==> config.mk <==
export PLATFORM = asap7
export DESIGN_NAME = clock_mode_ctrl_flat
export DESIGN_NICKNAME = d
export VERILOG_FILES = /design/src/rtl/clock_pkg.sv /design/src/rtl/clock_mode_ctrl_if.sv /design/src/rtl/wrap_counter.sv /design/src/rtl/clock_mode_ctrl.sv /design/src/flat_wrapper.sv
export SDC_FILE = /design/constraint.sdc
export NUM_CORES = 1
export LEC_CHECK = 0
export BUFFER_PORTS_ARGS = -buffer_cell BUFx2_ASAP7_75t_R
export CORE_AREA = 1.5 1.5 10.1 10.3
export CORNER = BC
export DETAILED_ROUTE_END_ITERATION = 7
export DIE_AREA = 0 0 11.6 11.8
export PLACE_DENSITY = 0.48
export SYNTH_ARGS = -nofsm -noshare
export SYNTH_HDL_FRONTEND = slang
export SYNTH_HIERARCHICAL = 1
export SYNTH_MINIMUM_KEEP_SIZE = 0
export SYNTH_SLANG_ARGS = --single-unit
==> constraint.sdc <==
# times in ps, capacitances in fF
create_clock -name CLK_50 -period 450 [get_ports CLK_50]
set_clock_uncertainty 15 [all_clocks]
set_input_delay 45 -clock CLK_50 [delete_from_list [all_inputs] [get_ports CLK_50]]
set_output_delay 45 -clock CLK_50 [all_outputs]
set_load 0.5 [all_outputs]
==> src/rtl/clock_pkg.sv <==
// Shared types and constants for the digital-clock time-keeping and mode controller.
// Field widths, default wrap limits and the mode state encoding live here.
package clock_pkg;

  localparam int HOUR_W  = 5;
  localparam int MIN_W   = 6;
  localparam int SEC_W   = 6;
  localparam int STATE_W = 3;

  localparam int unsigned HOUR_MAX_DEF = 23;
  localparam int unsigned MIN_MAX_DEF  = 59;
  localparam int unsigned SEC_MAX_DEF  = 59;

  typedef enum logic [STATE_W-1:0] {
    ST_RUN      = 3'd0,
    ST_SET_HOUR = 3'd1,
    ST_SET_MIN  = 3'd2,
    ST_SET_SEC  = 3'd3
  } mode_e;

  // Mode key walks the ring RUN -> SET_HOUR -> SET_MIN -> SET_SEC -> RUN.
  function automatic mode_e next_mode(mode_e s);
    case (s)
      ST_RUN:      return ST_SET_HOUR;
      ST_SET_HOUR: return ST_SET_MIN;
      ST_SET_MIN:  return ST_SET_SEC;
      default:     return ST_RUN;
    endcase
  endfunction

  function automatic logic is_set(mode_e s);
    return (s != ST_RUN);
  endfunction

endpackage

==> src/rtl/clock_mode_ctrl_if.sv <==
// Signal bundle between the clock controller and its surroundings: run/tick/keys
// in, time fields, blink mask, day carry, divider enable and debug state out.
interface clock_mode_ctrl_if;
  import clock_pkg::*;

  logic               run_en;
  logic               tick;
  logic               key_mode;
  logic               key_inc;
  logic               div_en;
  logic [HOUR_W-1:0]  hour;
  logic [MIN_W-1:0]   minute;
  logic [SEC_W-1:0]   second;
  logic [2:0]         blink;
  logic               carry_day;
  logic [STATE_W-1:0] state;

  modport master (
    output run_en, tick, key_mode, key_inc,
    input  div_en, hour, minute, second, blink, carry_day, state
  );

  modport slave (
    input  run_en, tick, key_mode, key_inc,
    output div_en, hour, minute, second, blink, carry_day, state
  );

endinterface

==> src/rtl/wrap_counter.sv <==
// Modulo-(MAX+1) up counter with synchronous clear; carry flags the MAX -> 0 step
// so several instances can be chained into a time-of-day counter.
module wrap_counter #(
  parameter int unsigned MAX   = 59,
  parameter int          WIDTH = 6
) (
  input  logic             clk,
  input  logic             rst_n,
  input  logic             inc,
  input  logic             clr,
  output logic [WIDTH-1:0] value,
  output logic             carry
);

  localparam logic [WIDTH-1:0] MAX_V = WIDTH'(MAX);

  logic at_max;

  assign at_max = (value == MAX_V);
  assign carry  = inc & at_max;

  // NOTE: state registers use non-blocking assignments so every flop samples
  // pre-edge values, independent of process ordering in simulation.
  always_ff @(posedge clk or negedge rst_n) begin
    if (!rst_n) begin
      value <= '0;
    end else if (clr) begin
      value <= '0;
    end else if (inc) begin
      value <= at_max ? '0 : value + WIDTH'(1);
    end
  end

endmodule

==> src/rtl/clock_mode_ctrl.sv <==
// Time-keeping and RUN/SET mode controller: keeps hh:mm:ss from the 1 Hz tick,
// lets two keys edit the fields, and drives the divider enable and blink mask.
module clock_mode_ctrl
  import clock_pkg::*;
#(
  parameter int unsigned HOUR_MAX = HOUR_MAX_DEF,
  parameter int unsigned MIN_MAX  = MIN_MAX_DEF,
  parameter int unsigned SEC_MAX  = SEC_MAX_DEF
) (
  input  logic             CLK_50,
  input  logic             reset_en,
  clock_mode_ctrl_if.slave bus
);

  localparam logic [HOUR_W-1:0] HOUR_MAX_V = HOUR_W'(HOUR_MAX);
  localparam logic [MIN_W-1:0]  MIN_MAX_V  = MIN_W'(MIN_MAX);
  localparam logic [SEC_W-1:0]  SEC_MAX_V  = SEC_W'(SEC_MAX);

  mode_e             state_q, state_d;
  logic              key_mode_q, key_inc_q;
  logic              press_mode, press_inc;
  logic              blink_phase_q;
  logic              div_en_q;
  logic              carry_day_q;
  logic [2:0]        blink_d;

  logic              run_tick, edit_inc;
  logic              sec_inc, sec_clr, min_inc, hour_inc;
  logic              sec_carry, min_carry, hour_carry;
  logic [HOUR_W-1:0] hour_v;
  logic [MIN_W-1:0]  min_v;
  logic [SEC_W-1:0]  sec_v;

  // Keys are already debounced and synchronous; one press per rising edge.
  assign press_mode = bus.key_mode & ~key_mode_q;
  assign press_inc  = bus.key_inc  & ~key_inc_q;

  always_ff @(posedge CLK_50 or negedge reset_en) begin
    if (!reset_en) begin
      key_mode_q <= 1'b0;
      key_inc_q  <= 1'b0;
    end else begin
      key_mode_q <= bus.key_mode;
      key_inc_q  <= bus.key_inc;
    end
  end

  always_ff @(posedge CLK_50 or negedge reset_en) begin
    if (!reset_en) state_q <= ST_RUN;
    else           state_q <= state_d;
  end

  // A mode press in a SET state swallows a simultaneous inc press.
  assign run_tick = (state_q == ST_RUN) && bus.run_en && bus.tick;
  assign edit_inc = press_inc && !press_mode;

  // NOTE: every always_comb output gets a default first, so no path leaves a
  // signal unassigned and no latch is inferred.
  always_comb begin
    state_d  = state_q;
    sec_inc  = 1'b0;
    sec_clr  = 1'b0;
    min_inc  = 1'b0;
    hour_inc = 1'b0;

    if (press_mode) state_d = next_mode(state_q);

    case (state_q)
      ST_RUN: begin
        sec_inc  = run_tick;
        min_inc  = sec_carry;
        hour_inc = min_carry;
      end
      ST_SET_HOUR: hour_inc = edit_inc;
      ST_SET_MIN:  min_inc  = edit_inc;
      ST_SET_SEC:  sec_clr  = edit_inc;
      default: ;
    endcase
  end

  wrap_counter #(.MAX(SEC_MAX), .WIDTH(SEC_W)) u_sec (
    .clk   (CLK_50),
    .rst_n (reset_en),
    .inc   (sec_inc),
    .clr   (sec_clr),
    .value (sec_v),
    .carry (sec_carry)
  );

  wrap_counter #(.MAX(MIN_MAX), .WIDTH(MIN_W)) u_min (
    .clk   (CLK_50),
    .rst_n (reset_en),
    .inc   (min_inc),
    .clr   (1'b0),
    .value (min_v),
    .carry (min_carry)
  );

  wrap_counter #(.MAX(HOUR_MAX), .WIDTH(HOUR_W)) u_hour (
    .clk   (CLK_50),
    .rst_n (reset_en),
    .inc   (hour_inc),
    .clr   (1'b0),
    .value (hour_v),
    .carry (hour_carry)
  );

  // Hour inc in a SET state can also wrap, so only a running rollover counts as a day.
  always_ff @(posedge CLK_50 or negedge reset_en) begin
    if (!reset_en) begin
      carry_day_q   <= 1'b0;
      div_en_q      <= 1'b0;
      blink_phase_q <= 1'b0;
    end else begin
      carry_day_q <= run_tick && hour_carry;
      div_en_q    <= ((state_q == ST_RUN) && bus.run_en) || is_set(state_q);
      if (state_d != state_q)
        blink_phase_q <= 1'b0;
      else if (is_set(state_q) && bus.tick)
        blink_phase_q <= ~blink_phase_q;
    end
  end

  always_comb begin
    blink_d = 3'b000;
    case (state_q)
      ST_SET_HOUR: blink_d[2] = blink_phase_q;
      ST_SET_MIN:  blink_d[1] = blink_phase_q;
      ST_SET_SEC:  blink_d[0] = blink_phase_q;
      default: ;
    endcase
  end

  assign bus.hour      = hour_v;
  assign bus.minute    = min_v;
  assign bus.second    = sec_v;
  assign bus.blink     = blink_d;
  assign bus.carry_day = carry_day_q;
  assign bus.div_en    = div_en_q;
  assign bus.state     = state_q;

  a_hour_range: assert property (@(posedge CLK_50) disable iff (!reset_en)
    hour_v <= HOUR_MAX_V);
  a_min_range: assert property (@(posedge CLK_50) disable iff (!reset_en)
    min_v <= MIN_MAX_V);
  a_sec_range: assert property (@(posedge CLK_50) disable iff (!reset_en)
    sec_v <= SEC_MAX_V);
  a_day_pulse: assert property (@(posedge CLK_50) disable iff (!reset_en)
    carry_day_q |=> !carry_day_q);

endmodule
==> src/flat_wrapper.sv <==
// flat-port wrapper written by rule: the top's interface ports become plain ports
module clock_mode_ctrl_flat import clock_pkg::*;
#(
  parameter int unsigned HOUR_MAX = HOUR_MAX_DEF,
  parameter int unsigned MIN_MAX  = MIN_MAX_DEF,
  parameter int unsigned SEC_MAX  = SEC_MAX_DEF
)
  (CLK_50, reset_en, bus_run_en, bus_tick, bus_key_mode, bus_key_inc, bus_div_en, bus_hour, bus_minute, bus_second, bus_blink, bus_carry_day, bus_state);
  clock_mode_ctrl_if bus_i ();
  input  logic CLK_50;
  input  logic reset_en;
  input wire logic [$bits(bus_i.run_en)-1:0] bus_run_en;
  input wire logic [$bits(bus_i.tick)-1:0] bus_tick;
  input wire logic [$bits(bus_i.key_mode)-1:0] bus_key_mode;
  input wire logic [$bits(bus_i.key_inc)-1:0] bus_key_inc;
  output wire logic [$bits(bus_i.div_en)-1:0] bus_div_en;
  output wire logic [$bits(bus_i.hour)-1:0] bus_hour;
  output wire logic [$bits(bus_i.minute)-1:0] bus_minute;
  output wire logic [$bits(bus_i.second)-1:0] bus_second;
  output wire logic [$bits(bus_i.blink)-1:0] bus_blink;
  output wire logic [$bits(bus_i.carry_day)-1:0] bus_carry_day;
  output wire logic [$bits(bus_i.state)-1:0] bus_state;
  assign bus_i.run_en = bus_run_en;
  assign bus_i.tick = bus_tick;
  assign bus_i.key_mode = bus_key_mode;
  assign bus_i.key_inc = bus_key_inc;
  assign bus_div_en = bus_i.div_en;
  assign bus_hour = bus_i.hour;
  assign bus_minute = bus_i.minute;
  assign bus_second = bus_i.second;
  assign bus_blink = bus_i.blink;
  assign bus_carry_day = bus_i.carry_day;
  assign bus_state = bus_i.state;
  clock_mode_ctrl #(.HOUR_MAX(HOUR_MAX), .MIN_MAX(MIN_MAX), .SEC_MAX(SEC_MAX)) u_core (.CLK_50(CLK_50), .reset_en(reset_en), .bus(bus_i));
endmodule
== Yosys cells after proc, flatten, opt, wreduce, memory -nomap -nowiden ==
Cells that the tools add are included.

* Bits of input ports: 6
* Output and inout port bits: 25
* Register bits: 25
* Word-level logic and storage cells: 54

* Reduce and logical (&&, ||, !) cells: 11
* Equality and inequality tests: 7
* Add/subtract/negate cells: 3
* Bitwise logic cells: 8
* Muxes and demuxes: 16

{| class="wikitable"
|+ Operators with widths
! kind !! number
|-
| 2-to-1 mux 6 bit || 4
|-
| adder 6 x 1 -> 6 bit (second input constant) || 2
|-
| == test 6 bit (second input constant) || 2
|-
| 2-to-1 mux 1 bit || 7
|-
| == test 3 x 2 -> 1 bit (second input constant) || 2
|-
| case mux 2 bit (3 select lines) || 1
|-
| adder 5 x 1 -> 5 bit (second input constant) || 1
|-
| AND 1 bit || 5
|-
| == test 5 bit (second input constant) || 1
|-
| logical AND 1 bit || 5
|-
| 2-to-1 mux 5 bit || 1
|-
| case mux 1 bit (2 select lines) || 2
|-
| nonzero test 2 bit || 2
|-
| == test 3 x 1 -> 1 bit (second input constant) || 1
|-
| logical NOT 3 bit || 1
|-
| 2-to-1 mux 3 bit || 1
|-
| inequality test 3 bit || 1
|-
| inverter 1 bit || 3
|-
| nonzero test 3 bit || 1
|-
| logical NOT 1 bit || 1
|-
| logical OR 1 bit || 1
|}

== Logic depth before layout (Yosys ltp) ==
Gate-level depths: netlist of run 1.

* Word-level depth: 10
* Gate-level depth with buffers: 18

== Modules after synthesis ==
The synthesis of run 1 kept the hierarchy.

{| class="wikitable"
|+ By module, submodules not included
! module !! cells each !! area an instance (um^2) !! sequential area each (um^2) !! instances
|-
| wrap_counter at u_core.u_min ... || 39 || 5.074 || 2.274 || 2
|-
| clock_mode_ctrl || 47 || 6.576 || 3.033 || 1
|-
| wrap_counter at u_core.u_hour || 31 || 4.564 || 1.895 || 1
|}

== Worst setup path after synthesis of run 1 ==
No wires, ideal clock.

* Kind: reg-to-reg
* Start point: register u_core.state_q[1] (netlist: u_core/bus.state[1])
* End point: register u_core.u_hour.value[3]
* Setup slack: 28.7 ps
* Stages on the path, launching flop included: 19
* Path buffers: 1
* Arrival time: 401.1 ps
* Clock period less this slack: 421.3 ps
* Data required time: 429.8 ps
* Path through: DFFASRHQNx1 -> BUFx6f -> AND3x2 -> AND3x4 -> INVx2 -> OR3x2 -> OR5x1 -> INVx1 -> AND4x2 -> AO21x1 -> INVx2 -> OR3x2 -> OR5x1 -> INVx1 -> AND4x2 -> AO21x1 -> INVx1 -> OR3x1 -> AO21x2

* Cells in the longest elaborated chain, start to end: 8
* Elaborated cells between the ends (all ways): 10

{| class="wikitable"
|+ RTL lines
! element !! line !! text
|-
| start: declaration || clock_mode_ctrl.sv:19 || <nowiki>mode_e state_q, state_d;</nowiki>
|-
| start signal: assignment || clock_mode_ctrl.sv:50 || <nowiki>else state_q <= state_d;</nowiki>
|-
| logical NOT 3 bit (*) || clock_mode_ctrl.sv:54, clock_mode_ctrl.sv:68 ||
|-
| logical AND 1 bit (2 in series) || clock_mode_ctrl.sv:54 || <nowiki>assign run_tick = (state_q == ST_RUN) && bus.run_en && bus.tick;</nowiki>
|-
| 2-to-1 mux 1 bit (*) || clock_mode_ctrl.sv:68 || <nowiki>case (state_q)</nowiki>
|-
| net u_core.sec_inc || clock_mode_ctrl.sv:28 || <nowiki>logic sec_inc, sec_clr, min_inc, hour_inc;</nowiki>
|-
| AND 1 bit (*) || wrap_counter.sv:20 || <nowiki>assign carry = inc & at_max;</nowiki>
|-
| net u_core.sec_carry || clock_mode_ctrl.sv:29 || <nowiki>logic sec_carry, min_carry, hour_carry;</nowiki>
|-
| case mux 1 bit (2 select lines) (*) || clock_mode_ctrl.sv:68 ||
|-
| net u_core.min_inc || clock_mode_ctrl.sv:28 ||
|-
| AND 1 bit (*) || wrap_counter.sv:20 ||
|-
| net u_core.min_carry || clock_mode_ctrl.sv:29 ||
|-
| case mux 1 bit (2 select lines) (*) || clock_mode_ctrl.sv:68 ||
|-
| net u_core.hour_inc || clock_mode_ctrl.sv:28 ||
|-
| end signal: assignment || wrap_counter.sv:30 || <nowiki>value <= at_max ? '0 : value + WIDTH'(1);</nowiki>
|-
| end: declaration || wrap_counter.sv:11 || <nowiki>output logic [WIDTH-1:0] value,</nowiki>
|}

Mark *: on every way through the listed nets, which the timed path passes. The rest lies on a longest branch.
A chain may end at the register's enable or synchronous reset.

== Final worst setup path of run 1 ==
* Start point: register u_core.state_q[0] (netlist: u_core/bus.state[0])
* End point: register u_core.u_hour.value[3]

The elaborated chain is that of the path after synthesis.

==> results.py, run 1 <==
metrics = {
    "yosys": {
        "syn_area_sq_um": 21.3,
        "synth_ff_type": "DFFASRHQNx1",
        "synth-xor-area-share_pct": 2.26,
        "seq_area_frac_synth_pct": 44.5,
        "synth_top_area_share_pct": 44.5,
        "synth_comb_area_leader": "simple AND/OR/NAND/NOR gates",
        "yosysMostFrequentCell": "INVx1",
        "synth-simple-area-share_pct": 27.3,
        "synth_common_cells": "INVx1, DFFASRHQNx1, AND3x1",
        "synth_area_leaders": "DFFASRHQNx1, INVx1, AND3x1, OA21x2, AO21x1",
        "syn_avg_cell_area_sq_um": 0.136,
        "async_reset_ff_share_pct": 100,
        "ys_warn_count": 36,
        "synthCells": 156,
        "synth.distinct_cells": 34,
        "synth_compound_area_share_pct": 15.4,
        "synth_adder_area_share_pct": 0,
        "synth-seq-cells": 25,
        "yosys.area.top_type": "DFFASRHQNx1",
    },
    "die": {
        "coreArea_sq_um": 74.2,
        "rows": 32,
        "die_h_um": 11.8,
        "die_area_sq_um": 137,
        "num_io_pins": 31,
        "die_w_um": 11.6,
        "start_util_pct": 28.7,
    },
    "placed_design": {
        "dp_hpwl_um": 346,
        "place_congestion": 0.530,
        "pre_cts_ws_ps": 23.7,
        "io_buffers": 30,
        "place_area_sq_um": 26.4,
    },
    "cells_and_area": {
        "multi_input_area_sq_um": 9.58,
        "drive_gt1_share_pct": 40.3,
        "synthToLayoutAreaGrowth_pct": 26.9,
        "fill_cells": 426,
        "nNetsFinal": 228,
        "diodes": 0,
        "seqCellArea_sq_um": 9.48,
        "design_area_sq_um": 27.0,
    },
    "flow_run": {
        "cap_violations": 0,
    },
    "pwr": {
        "power_density_nw_per_um2": 7310,
        "ir_worst_vdd_uv": 1280,
        "cellLeakagePower_uw": 0.0133,
    },
    "routing": {
        "drt-m2-wl_um": 170,
        "route.detailed.drc": 0,
        "ant_nets": 0,
        "wl_per_cell_um": 1.53,
        "route.m3.wl_um": 226,
        "drtIter0Drc": 30,
        "drt_wl_total_um": 437,
        "via_per_inst": 5.48,
        "num_vias": 1561,
        "m4WireLength_um": 21,
        "topRoutingLayerUsed": "M5",
        "dr.pass1.iters": 2,
    },
    "worst_setup_path": {
        "cpPeakStageDelay_ps": 49,
        "worstSetupPathDepth": 17,
        "r2r_setup_slack_ps": 22,
        "worstSetupStartpoint": "u_core/bus.state[0]",
        "slowest_stage": "DFFASRHQNx1",
        "cp_data_required_time_ps": 473,
        "critical_path.cell_chain": "AND3x2 > AND3x4 > INVx2 > OR3x2 > OR5x1 > INVx1 > AND4x2 > AO21x1 > INVx2 > OR3x2 > OR5x1 > INVx1 > AND4x2 > AO21x1 > INVx1 > OR3x1 > AO21x2",
        "r2r-start": "u_core/bus.state[0]",
        "start_kind": "flop",
        "path_buf_inv": 5,
        "end_kind": "flop",
        "endpoint": "u_core/u_hour/value[3]",
        "r2r-end": "u_core/u_hour/value[3]",
        "path_class": "flop to flop",
        "ff2ff_path_depth": 17,
        "critical_path.most_common_cell": "INVx1",
        "worstPathArrival_ps": 451,
        "path_delay_family": "simple AND/OR/NAND/NOR gates",
        "cp_max_fo": 7,
    },
    "timing": {
        "layout_setup_ws_ps": 21.9,
        "drv_slew": 0,
        "rsz0062_at_grt": "false",
        "setup_violations": 0,
        "fin_crit_sh_pct": 95.1,
        "tightest_slew_ps": 83.1,
        "slew_headroom_pct": 74.0,
        "whs_ps": 11.6,
        "fin_setup_tns_ps": 0,
        "fin_crit_ps": 428,
        "fmax_mhz": 2340,
        "hold_violations": 0,
    },
    "clocking": {
        "cts_tree": "done",
        "cts_root_buf": "BUFx2",
        "post-cts-setup-buffers": 0,
        "clk_pin_slew_ps": 31,
        "cts.htree.levels": 1,
        "clock_latency_ps": 37,
        "clkSinkCount": 25,
        "cts_made_buffers": 3,
        "cts_buffer_depth": 2,
    },
    "global_route": {
        "grt_util_all_layers_pct": 3.93,
        "globalRouteOverflowTotal": 0,
        "grt_pass1_vias": 1481,
        "grt_max_degree": 26,
        "grt_pass1_wl_um": 699,
    },
    "outcome": {
        "outcome": "completed",
    },
    "hold_path": {
        "hold_class": "input pin to async pin",
    },
}
## layout by cell type (no fill, tap or decap), types with 2 or more instances in the layout
master | synthesis | final
BUFx2 | 0 | 39
INVx1 | 26 | 26
DFFASRHQNx1 | 25 | 25
TIEHIx1 | 4 | 25
AND3x1 | 12 | 12
AO21x1 | 10 | 10
AND2x2 | 9 | 9
OA21x2 | 9 | 9
INVx2 | 7 | 7
OR3x1 | 7 | 7
TIELOx1 | 1 | 6
NOR2x1 | 5 | 5
AND4x2 | 4 | 4
OR5x1 | 4 | 4
AOI21x1 | 4 | 4
OR3x2 | 3 | 3
BUFx3 | 1 | 3
XNOR2x2 | 3 | 3
AND3x2 | 2 | 2
AND5x1 | 2 | 2
AOI211x1 | 2 | 2
OR4x2 | 2 | 2
## layer usage
metal / vias to the layer above / global-route usage, %
M5: 0 / 1.39
M4: 25 / 1.22
M6: 0 / 0
M7: - / 0
M3: 56 / 8.42
M1: 619 / -
M2: 861 / 8.03
## timing repair
action	in CTS	in global routing
gates resized for setup	0	0
hold buffers	3	2
hold endpoints to repair	3	2
## worst min-delay path by stage
stage	from	endpoint	slack, ps	depth (start not counted)
final	reset_en	u_core/u_hour/value[4]	12	2
after CTS	bus_key_inc	u_core/key_inc_q	0.2	2
after floorplan	reset_en	u_core/blink_phase_q	13	0
after detailed placement	bus_key_inc	u_core/key_inc_q	33	1
after global placement	bus_key_inc	u_core/key_inc_q	33	1
after global routing	reset_en	u_core/u_hour/value[4]	11	2
## sequential cells by signal, summed over array words and instances (netlist names)
name                  flops
u_core/u_hour/value       5
u_core/bus.state          3
u_core/key_mode_q         1
u_core/bus.div_en         1
u_core/bus.carry_day      1
u_core/u_sec/value        6
u_core/key_inc_q          1
u_core/blink_phase_q      1
u_core/u_min/value        6
## through the flow
step / utilization (%) / std cells / power [uW]
after global routing: 36.4 / 285 / 206
after detailed placement: 35.5 / 276 / 161
after CTS: 36.2 / 283 / 199
after floorplan: - / 182 / 141
final: 36.4 / 285 / 198
after global placement: 35.5 / 276 / 162
## logic make-up (layout without fill, tap and decap cells)
logic type	after synthesis	count (layout)
AOI/OAI and AO/OA	29	29
and+or+nand+nor	57	57
xor gates and xnor gates	3	3
other	5	31
DFF	25	25
buffers and inverters	37	76
## power by group
part,total (uW),internal (uW),switching (uW)
clock network,38.0,12.0,26.0
registers,84.9,72.5,12.4
logic,74.6,39.6,35.1
## final cells by class
type / count / share of cell area, %
multi-input combinational: 89 / 35.5
sequential: 25 / 35.1
timing repair buffer: 38 / 10.4
tap: 64 / 6.91
inverter: 34 / 6.04
tie: 31 / 5.02
clock buffer: 4 / 1.08
## worst reg2reg max path, delay by kind of cell, from the launching register on
family                 cells  stage delay (ps)
AND/OR/NAND/NOR            9              254
buffers and inverters      5               47
AO/OA/AOI/OAI              3               65
flip-flops                 1               49
(Power assumes the default switching activity.)
==> inputs of run 2 (changes only) <==
--- a/config.mk
+++ b/config.mk
@@ -6,11 +6,13 @@
 export NUM_CORES = 1
 export LEC_CHECK = 0
 export BUFFER_PORTS_ARGS = -buffer_cell BUFx2_ASAP7_75t_R
+export CELL_PAD_IN_SITES_DETAIL_PLACEMENT = 1
+export CELL_PAD_IN_SITES_GLOBAL_PLACEMENT = 1
 export CORE_AREA = 1.5 1.5 10.1 10.3
 export CORNER = BC
 export DETAILED_ROUTE_END_ITERATION = 7
 export DIE_AREA = 0 0 11.6 11.8
-export PLACE_DENSITY = 0.48
+export PLACE_DENSITY = 0.57
 export SYNTH_ARGS = -nofsm -noshare
 export SYNTH_HDL_FRONTEND = slang
 export SYNTH_HIERARCHICAL = 1
==> results.py, run 2 (synthesis gave the netlist of run 1 again) <==
metrics = {
    "routing": {
        "drt-m2-wl_um": 182,
        "dr.pass1.iters": 2,
        "route.m3.wl_um": 209,
        "drt_wl_total_um": 435,
        "ant_nets": 0,
        "wl_per_cell_um": 1.54,
        "m4WireLength_um": 29,
        "topRoutingLayerUsed": "M5",
        "drtIter0Drc": 11,
        "num_vias": 1520,
        "via_per_inst": 5.37,
        "route.detailed.drc": 0,
    },
    "cells_and_area": {
        "top_regs": "u_core/u_min/value (6), u_core/u_sec/value (6), u_core/u_hour/value (5)",
        "nNetsFinal": 226,
        "layout_common_cells": "BUFx2, INVx1, DFFASRHQNx1, TIEHIx1, AND3x1",
        "final_common_cell": "BUFx2",
        "synthToLayoutAreaGrowth_pct": 26.2,
        "drive_gt1_share_pct": 39.7,
        "diodes": 0,
        "fin_util_pct": 36.2,
        "fill_cells": 474,
    },
    "worst_setup_path": {
        "cpPeakStageDelay_ps": 48,
        "slowest_stage": "DFFASRHQNx1",
        "cp_max_fo": 7,
        "path_buf_inv": 5,
        "cp_data_required_time_ps": 470,
        "path_delay_family": "simple AND/OR/NAND/NOR gates",
        "path_class": "flop to flop",
        "worstPathArrival_ps": 452,
        "start_kind": "flop",
        "critical_path.most_common_cell": "INVx1",
        "end_kind": "flop",
        "critical_path.cell_chain": "AND3x2 > AND3x4 > INVx2 > OR3x2 > OR5x1 > INVx1 > AND4x2 > AO21x1 > INVx2 > OR3x2 > OR5x1 > INVx1 > AND4x2 > AO21x1 > INVx1 > OR3x1 > AO21x2",
    },
    "die": {
        "die_w_um": 11.6,
        "die_area_sq_um": 137,
        "coreArea_sq_um": 74.2,
        "num_io_pins": 31,
        "die_h_um": 11.8,
        "rows": 32,
        "start_util_pct": 28.7,
    },
    "global_route": {
        "grt_pass1_vias": 1553,
        "grt_util_all_layers_pct": 4.02,
        "grt_pass1_wl_um": 724,
        "grt_max_degree": 26,
        "globalRouteOverflowTotal": 0,
    },
    "timing": {
        "fin_crit_ps": 432,
        "fin_setup_tns_ps": 0,
        "fin_crit_sh_pct": 95.9,
        "slew_headroom_pct": 74.4,
        "fmax_mhz": 2320,
        "drv_slew": 0,
        "rsz0062_at_grt": "false",
        "setup_violations": 0,
        "tightest_slew_ps": 81.9,
        "hold_violations": 0,
    },
    "clocking": {
        "clkSinkCount": 25,
        "cts_made_buffers": 3,
        "clk_pin_slew_ps": 32,
        "cts_tree": "done",
        "cts_buffer_depth": 2,
        "clock_latency_ps": 37,
        "post-cts-setup-buffers": 0,
        "cts_root_buf": "BUFx2",
        "cts.htree.levels": 1,
        "cts_resized": 0,
        "hold_buffers": 2,
    },
    "placed_design": {
        "io_buffers": 30,
        "place_congestion": 0.520,
        "dp_hpwl_um": 354,
    },
    "flow_run": {
        "cap_violations": 0,
    },
    "hold_path": {
        "hold_class": "input pin to flop",
    },
    "pwr": {
        "power_density_nw_per_um2": 7280,
        "ir_worst_vdd_uv": 1220,
        "cellLeakagePower_uw": 0.0132,
    },
    "outcome": {
        "outcome": "completed",
    },
}
## run 2: cell count changes in the layout (fill, tap and decap cells not counted), sizes merged
| cell | previous run | this run |
|---|---|---|
| BUF | 42 | 40 |
## run 2: worst register-to-register path, stage by stage, from the launching register on
cell and delay, ps:
DFFASRHQNx1 48, AND3x2 26, AND3x4 24, INVx2 7, OR3x2 31, OR5x1 35
INVx1 7, AND4x2 24, AO21x1 19, INVx2 8, OR3x2 31, OR5x1 34
INVx1 7, AND4x2 24, AO21x1 28, INVx1 19, OR3x1 26, AO21x2 19
## run 2: cell type report
| cell class | count | area [sq um] | share of cell area (%) |
|---|---|---|---|
| clock buffer | 4 | 0.292 | 1.09 |
| inverter | 34 | 1.63 | 6.08 |
| multi-input combinational | 89 | 9.58 | 35.6 |
| sequential | 25 | 9.48 | 35.3 |
| tap | 64 | 1.87 | 6.95 |
| tie | 31 | 1.36 | 5.05 |
| timing repair buffer | 36 | 2.67 | 9.93 |
## run 2: final timing paths
check	startpoint	end	slack, ps	cells past startpoint
min reg2reg	u_core/u_sec/value[5]	u_core/u_sec/value[5]	40	2
max in group asynchronous	reset_en	u_core/u_hour/value[3]	389	2
max reg2reg	u_core/bus.state[1]	u_core/u_hour/value[3]	18	17
max	u_core/bus.state[1]	u_core/u_hour/value[3]	18	17
min in group asynchronous	reset_en	u_core/blink_phase_q	12	2
min	bus_key_mode	u_core/key_mode_q	2	2
## run 2: power breakdown
part,internal (uW),total (uW),switching [uW]
sequential,72.5,84.8,12.3
clock,12.0,37.1,25.1
combinational,39.3,73.8,34.6
total,124,196,71.9
## run 2: stage by stage
| step | cells | worst slack (ps) | hold WS (ps) | cell area, sq um | power [uW] |
|---|---|---|---|---|---|
| after floorplan | 182 | 28.7 | 13.1 | 22.4 | 141 |
| final | 283 | 18.3 | 1.68 | 26.9 | 196 |
| after detailed placement | 276 | 21.3 | 33.3 | 26.4 | 161 |
| after global placement | 276 | 23.6 | 33.0 | 26.4 | 161 |
| after CTS | 282 | 18.2 | 0.276 | 26.8 | 198 |
| after global routing | 283 | 6.00 | 0.0387 | 26.9 | 205 |
## run 2: layer usage
metal	vias to the layer above	track usage, %
M3	54	8.19
M1	615	-
M5	0	1.15
M2	835	8.85
M7	-	0
M6	0	0
M4	16	1.36
==> inputs of run 3 (changes only) <==
--- a/config.mk
+++ b/config.mk
@@ -12,7 +12,9 @@
 export CORNER = BC
 export DETAILED_ROUTE_END_ITERATION = 7
 export DIE_AREA = 0 0 11.6 11.8
+export GPL_TIMING_DRIVEN = 0
 export PLACE_DENSITY = 0.57
+export SLEW_MARGIN = 20
 export SYNTH_ARGS = -nofsm -noshare
 export SYNTH_HDL_FRONTEND = slang
 export SYNTH_HIERARCHICAL = 1
==> results.py, run 3 (synthesis gave the netlist of run 1 again) <==
metrics = {
    "clocking": {
        "cts_made_buffers": 3,
        "cts_tree": "done",
        "clk_pin_slew_ps": 31,
        "post-cts-setup-buffers": 0,
        "clock_latency_ps": 37,
        "cts_buffer_depth": 2,
        "cts.htree.levels": 1,
        "clkSinkCount": 25,
        "cts_root_buf": "BUFx2",
    },
    "worst_setup_path": {
        "cpPeakStageDelay_ps": 47,
        "end_kind": "flop",
        "path_class": "flop to flop",
        "ff2ff_path_depth": 18,
        "r2r-start": "u_core/bus.state[0]",
        "cp_data_required_time_ps": 471,
        "critical_path.cell_chain": "BUFx6f > AND3x2 > AND3x4 > INVx2 > OR3x2 > OR5x1 > INVx1 > AND4x2 > AO21x2 > INVx2 > OR3x2 > OR5x1 > INVx1 > AND4x2 > AO21x2 > INVx1 > OR3x1 > AO21x2",
        "cp_max_fo": 7,
        "worstPathArrival_ps": 454,
        "start_kind": "flop",
        "path_buf_inv": 6,
        "path_delay_family": "simple AND/OR/NAND/NOR gates",
        "slowest_stage": "DFFASRHQNx1",
        "r2r_setup_slack_ps": 17,
        "r2r-end": "u_core/u_hour/value[3]",
    },
    "routing": {
        "via_per_inst": 5.43,
        "drtIter0Drc": 52,
        "num_vias": 1537,
        "route.detailed.drc": 0,
        "ant_nets": 0,
        "dr.pass1.iters": 2,
        "drt_wl_total_um": 418,
        "wl_per_cell_um": 1.48,
    },
    "die": {
        "die_w_um": 11.6,
        "start_util_pct": 28.7,
        "coreArea_sq_um": 74.2,
        "die_h_um": 11.8,
        "num_io_pins": 31,
        "rows": 32,
        "die_area_sq_um": 137,
    },
    "flow_run": {
        "cap_violations": 0,
    },
    "hold_path": {
        "hold_class": "input pin to flop",
        "min_to": "u_core/key_inc_q",
        "min_delay_path_depth": 2,
        "hold_start": "bus_key_inc",
    },
    "timing": {
        "drv_slew": 0,
        "layout_setup_ws_ps": 16.7,
        "setup_violations": 0,
        "tightest_slew_ps": 83.0,
        "fin_setup_tns_ps": 0,
        "fmax_mhz": 2310,
        "slew_headroom_pct": 74.1,
        "hold_violations": 0,
        "fin_crit_ps": 433,
        "fin_crit_sh_pct": 96.3,
        "rsz0062_at_grt": "false",
    },
    "outcome": {
        "outcome": "completed",
    },
    "cells_and_area": {
        "drive_gt1_share_pct": 40.6,
        "nNetsFinal": 226,
        "synthToLayoutAreaGrowth_pct": 26.9,
        "top_regs": "u_core/u_min/value (6), u_core/u_sec/value (6), u_core/u_hour/value (5)",
        "diodes": 0,
        "layout_common_cells": "BUFx2, INVx1, DFFASRHQNx1, TIEHIx1, AND3x1",
        "final_common_cell": "BUFx2",
    },
    "global_route": {
        "grt_pass1_wl_um": 703,
        "grt_max_degree": 26,
        "grt_util_all_layers_pct": 3.89,
        "grt_pass1_vias": 1485,
        "globalRouteOverflowTotal": 0,
    },
    "pwr": {
        "power_density_nw_per_um2": 7290,
        "ir_worst_vdd_uv": 1300,
        "cellLeakagePower_uw": 0.0134,
    },
    "placed_design": {
        "pre_cts_ws_ps": 3.91,
        "dp_hpwl_um": 329,
        "place_congestion": 0.512,
        "io_buffers": 30,
    },
}
[run 3: area by class of cell]
class / instances / area (sq um)
Fill cell: 466 / 47.2
Multi-Input combinational cell: 89 / 9.61
Sequential cell: 25 / 9.48
Timing Repair Buffer: 33 / 2.41
Tap cell: 64 / 1.87
Inverter: 34 / 1.63
Tie cell: 31 / 1.36
Buffer: 3 / 0.379
Clock buffer: 4 / 0.292
[run 3: worst max path at each step]
stage / from / endpoint / slack [ps] / cells past startpoint
final: u_core/bus.state[0] / u_core/u_hour/value[3] / 17 / 18
after global routing: u_core/bus.state[0] / u_core/u_hour/value[3] / 4 / 18
after CTS: u_core/bus.state[1] / u_core/u_hour/value[3] / 0.4 / 18
after detailed placement: u_core/bus.state[1] / u_core/u_hour/value[3] / 4 / 18
after global placement: u_core/bus.state[1] / u_core/u_hour/value[3] / 4 / 18
after floorplan: u_core/bus.state[1] / u_core/u_hour/value[3] / 29 / 18
[run 3: routing by layer]
layer	GRT usage [%]	routed length, um	up-vias
M1	-	-	615
M2	9.76	196	854
M3	6.88	182	50
M4	1.39	25	18
M5	1.03	14	0
M6	0	0	0
M7	0	0	-
[run 3: through the flow]
stage / hold WS [ps] / power (uW) / util [%] / std cells / instance area (sq um)
floorplan: 13.1 / 141 / - / 182 / 22.4
global placement: 33.2 / 162 / 35.7 / 276 / 26.5
detailed placement: 33.0 / 162 / 35.7 / 276 / 26.5
CTS: 0.740 / 199 / 36.3 / 282 / 26.9
global route: 0.614 / 206 / 36.4 / 283 / 27.0
finish: 2.42 / 197 / 36.4 / 283 / 27.0
[run 3: what timing repair did]
action,in CTS,in global routing
setup endpoints to repair,0,4
hold endpoints to repair,2,2
hold buffers,2,1
gates resized for setup,0,2
[run 3: power breakdown]
group / internal, uW / switching (uW)
Combinational: 41.0 / 34.2
Sequential: 72.5 / 12.1
Clock: 12.0 / 25.3
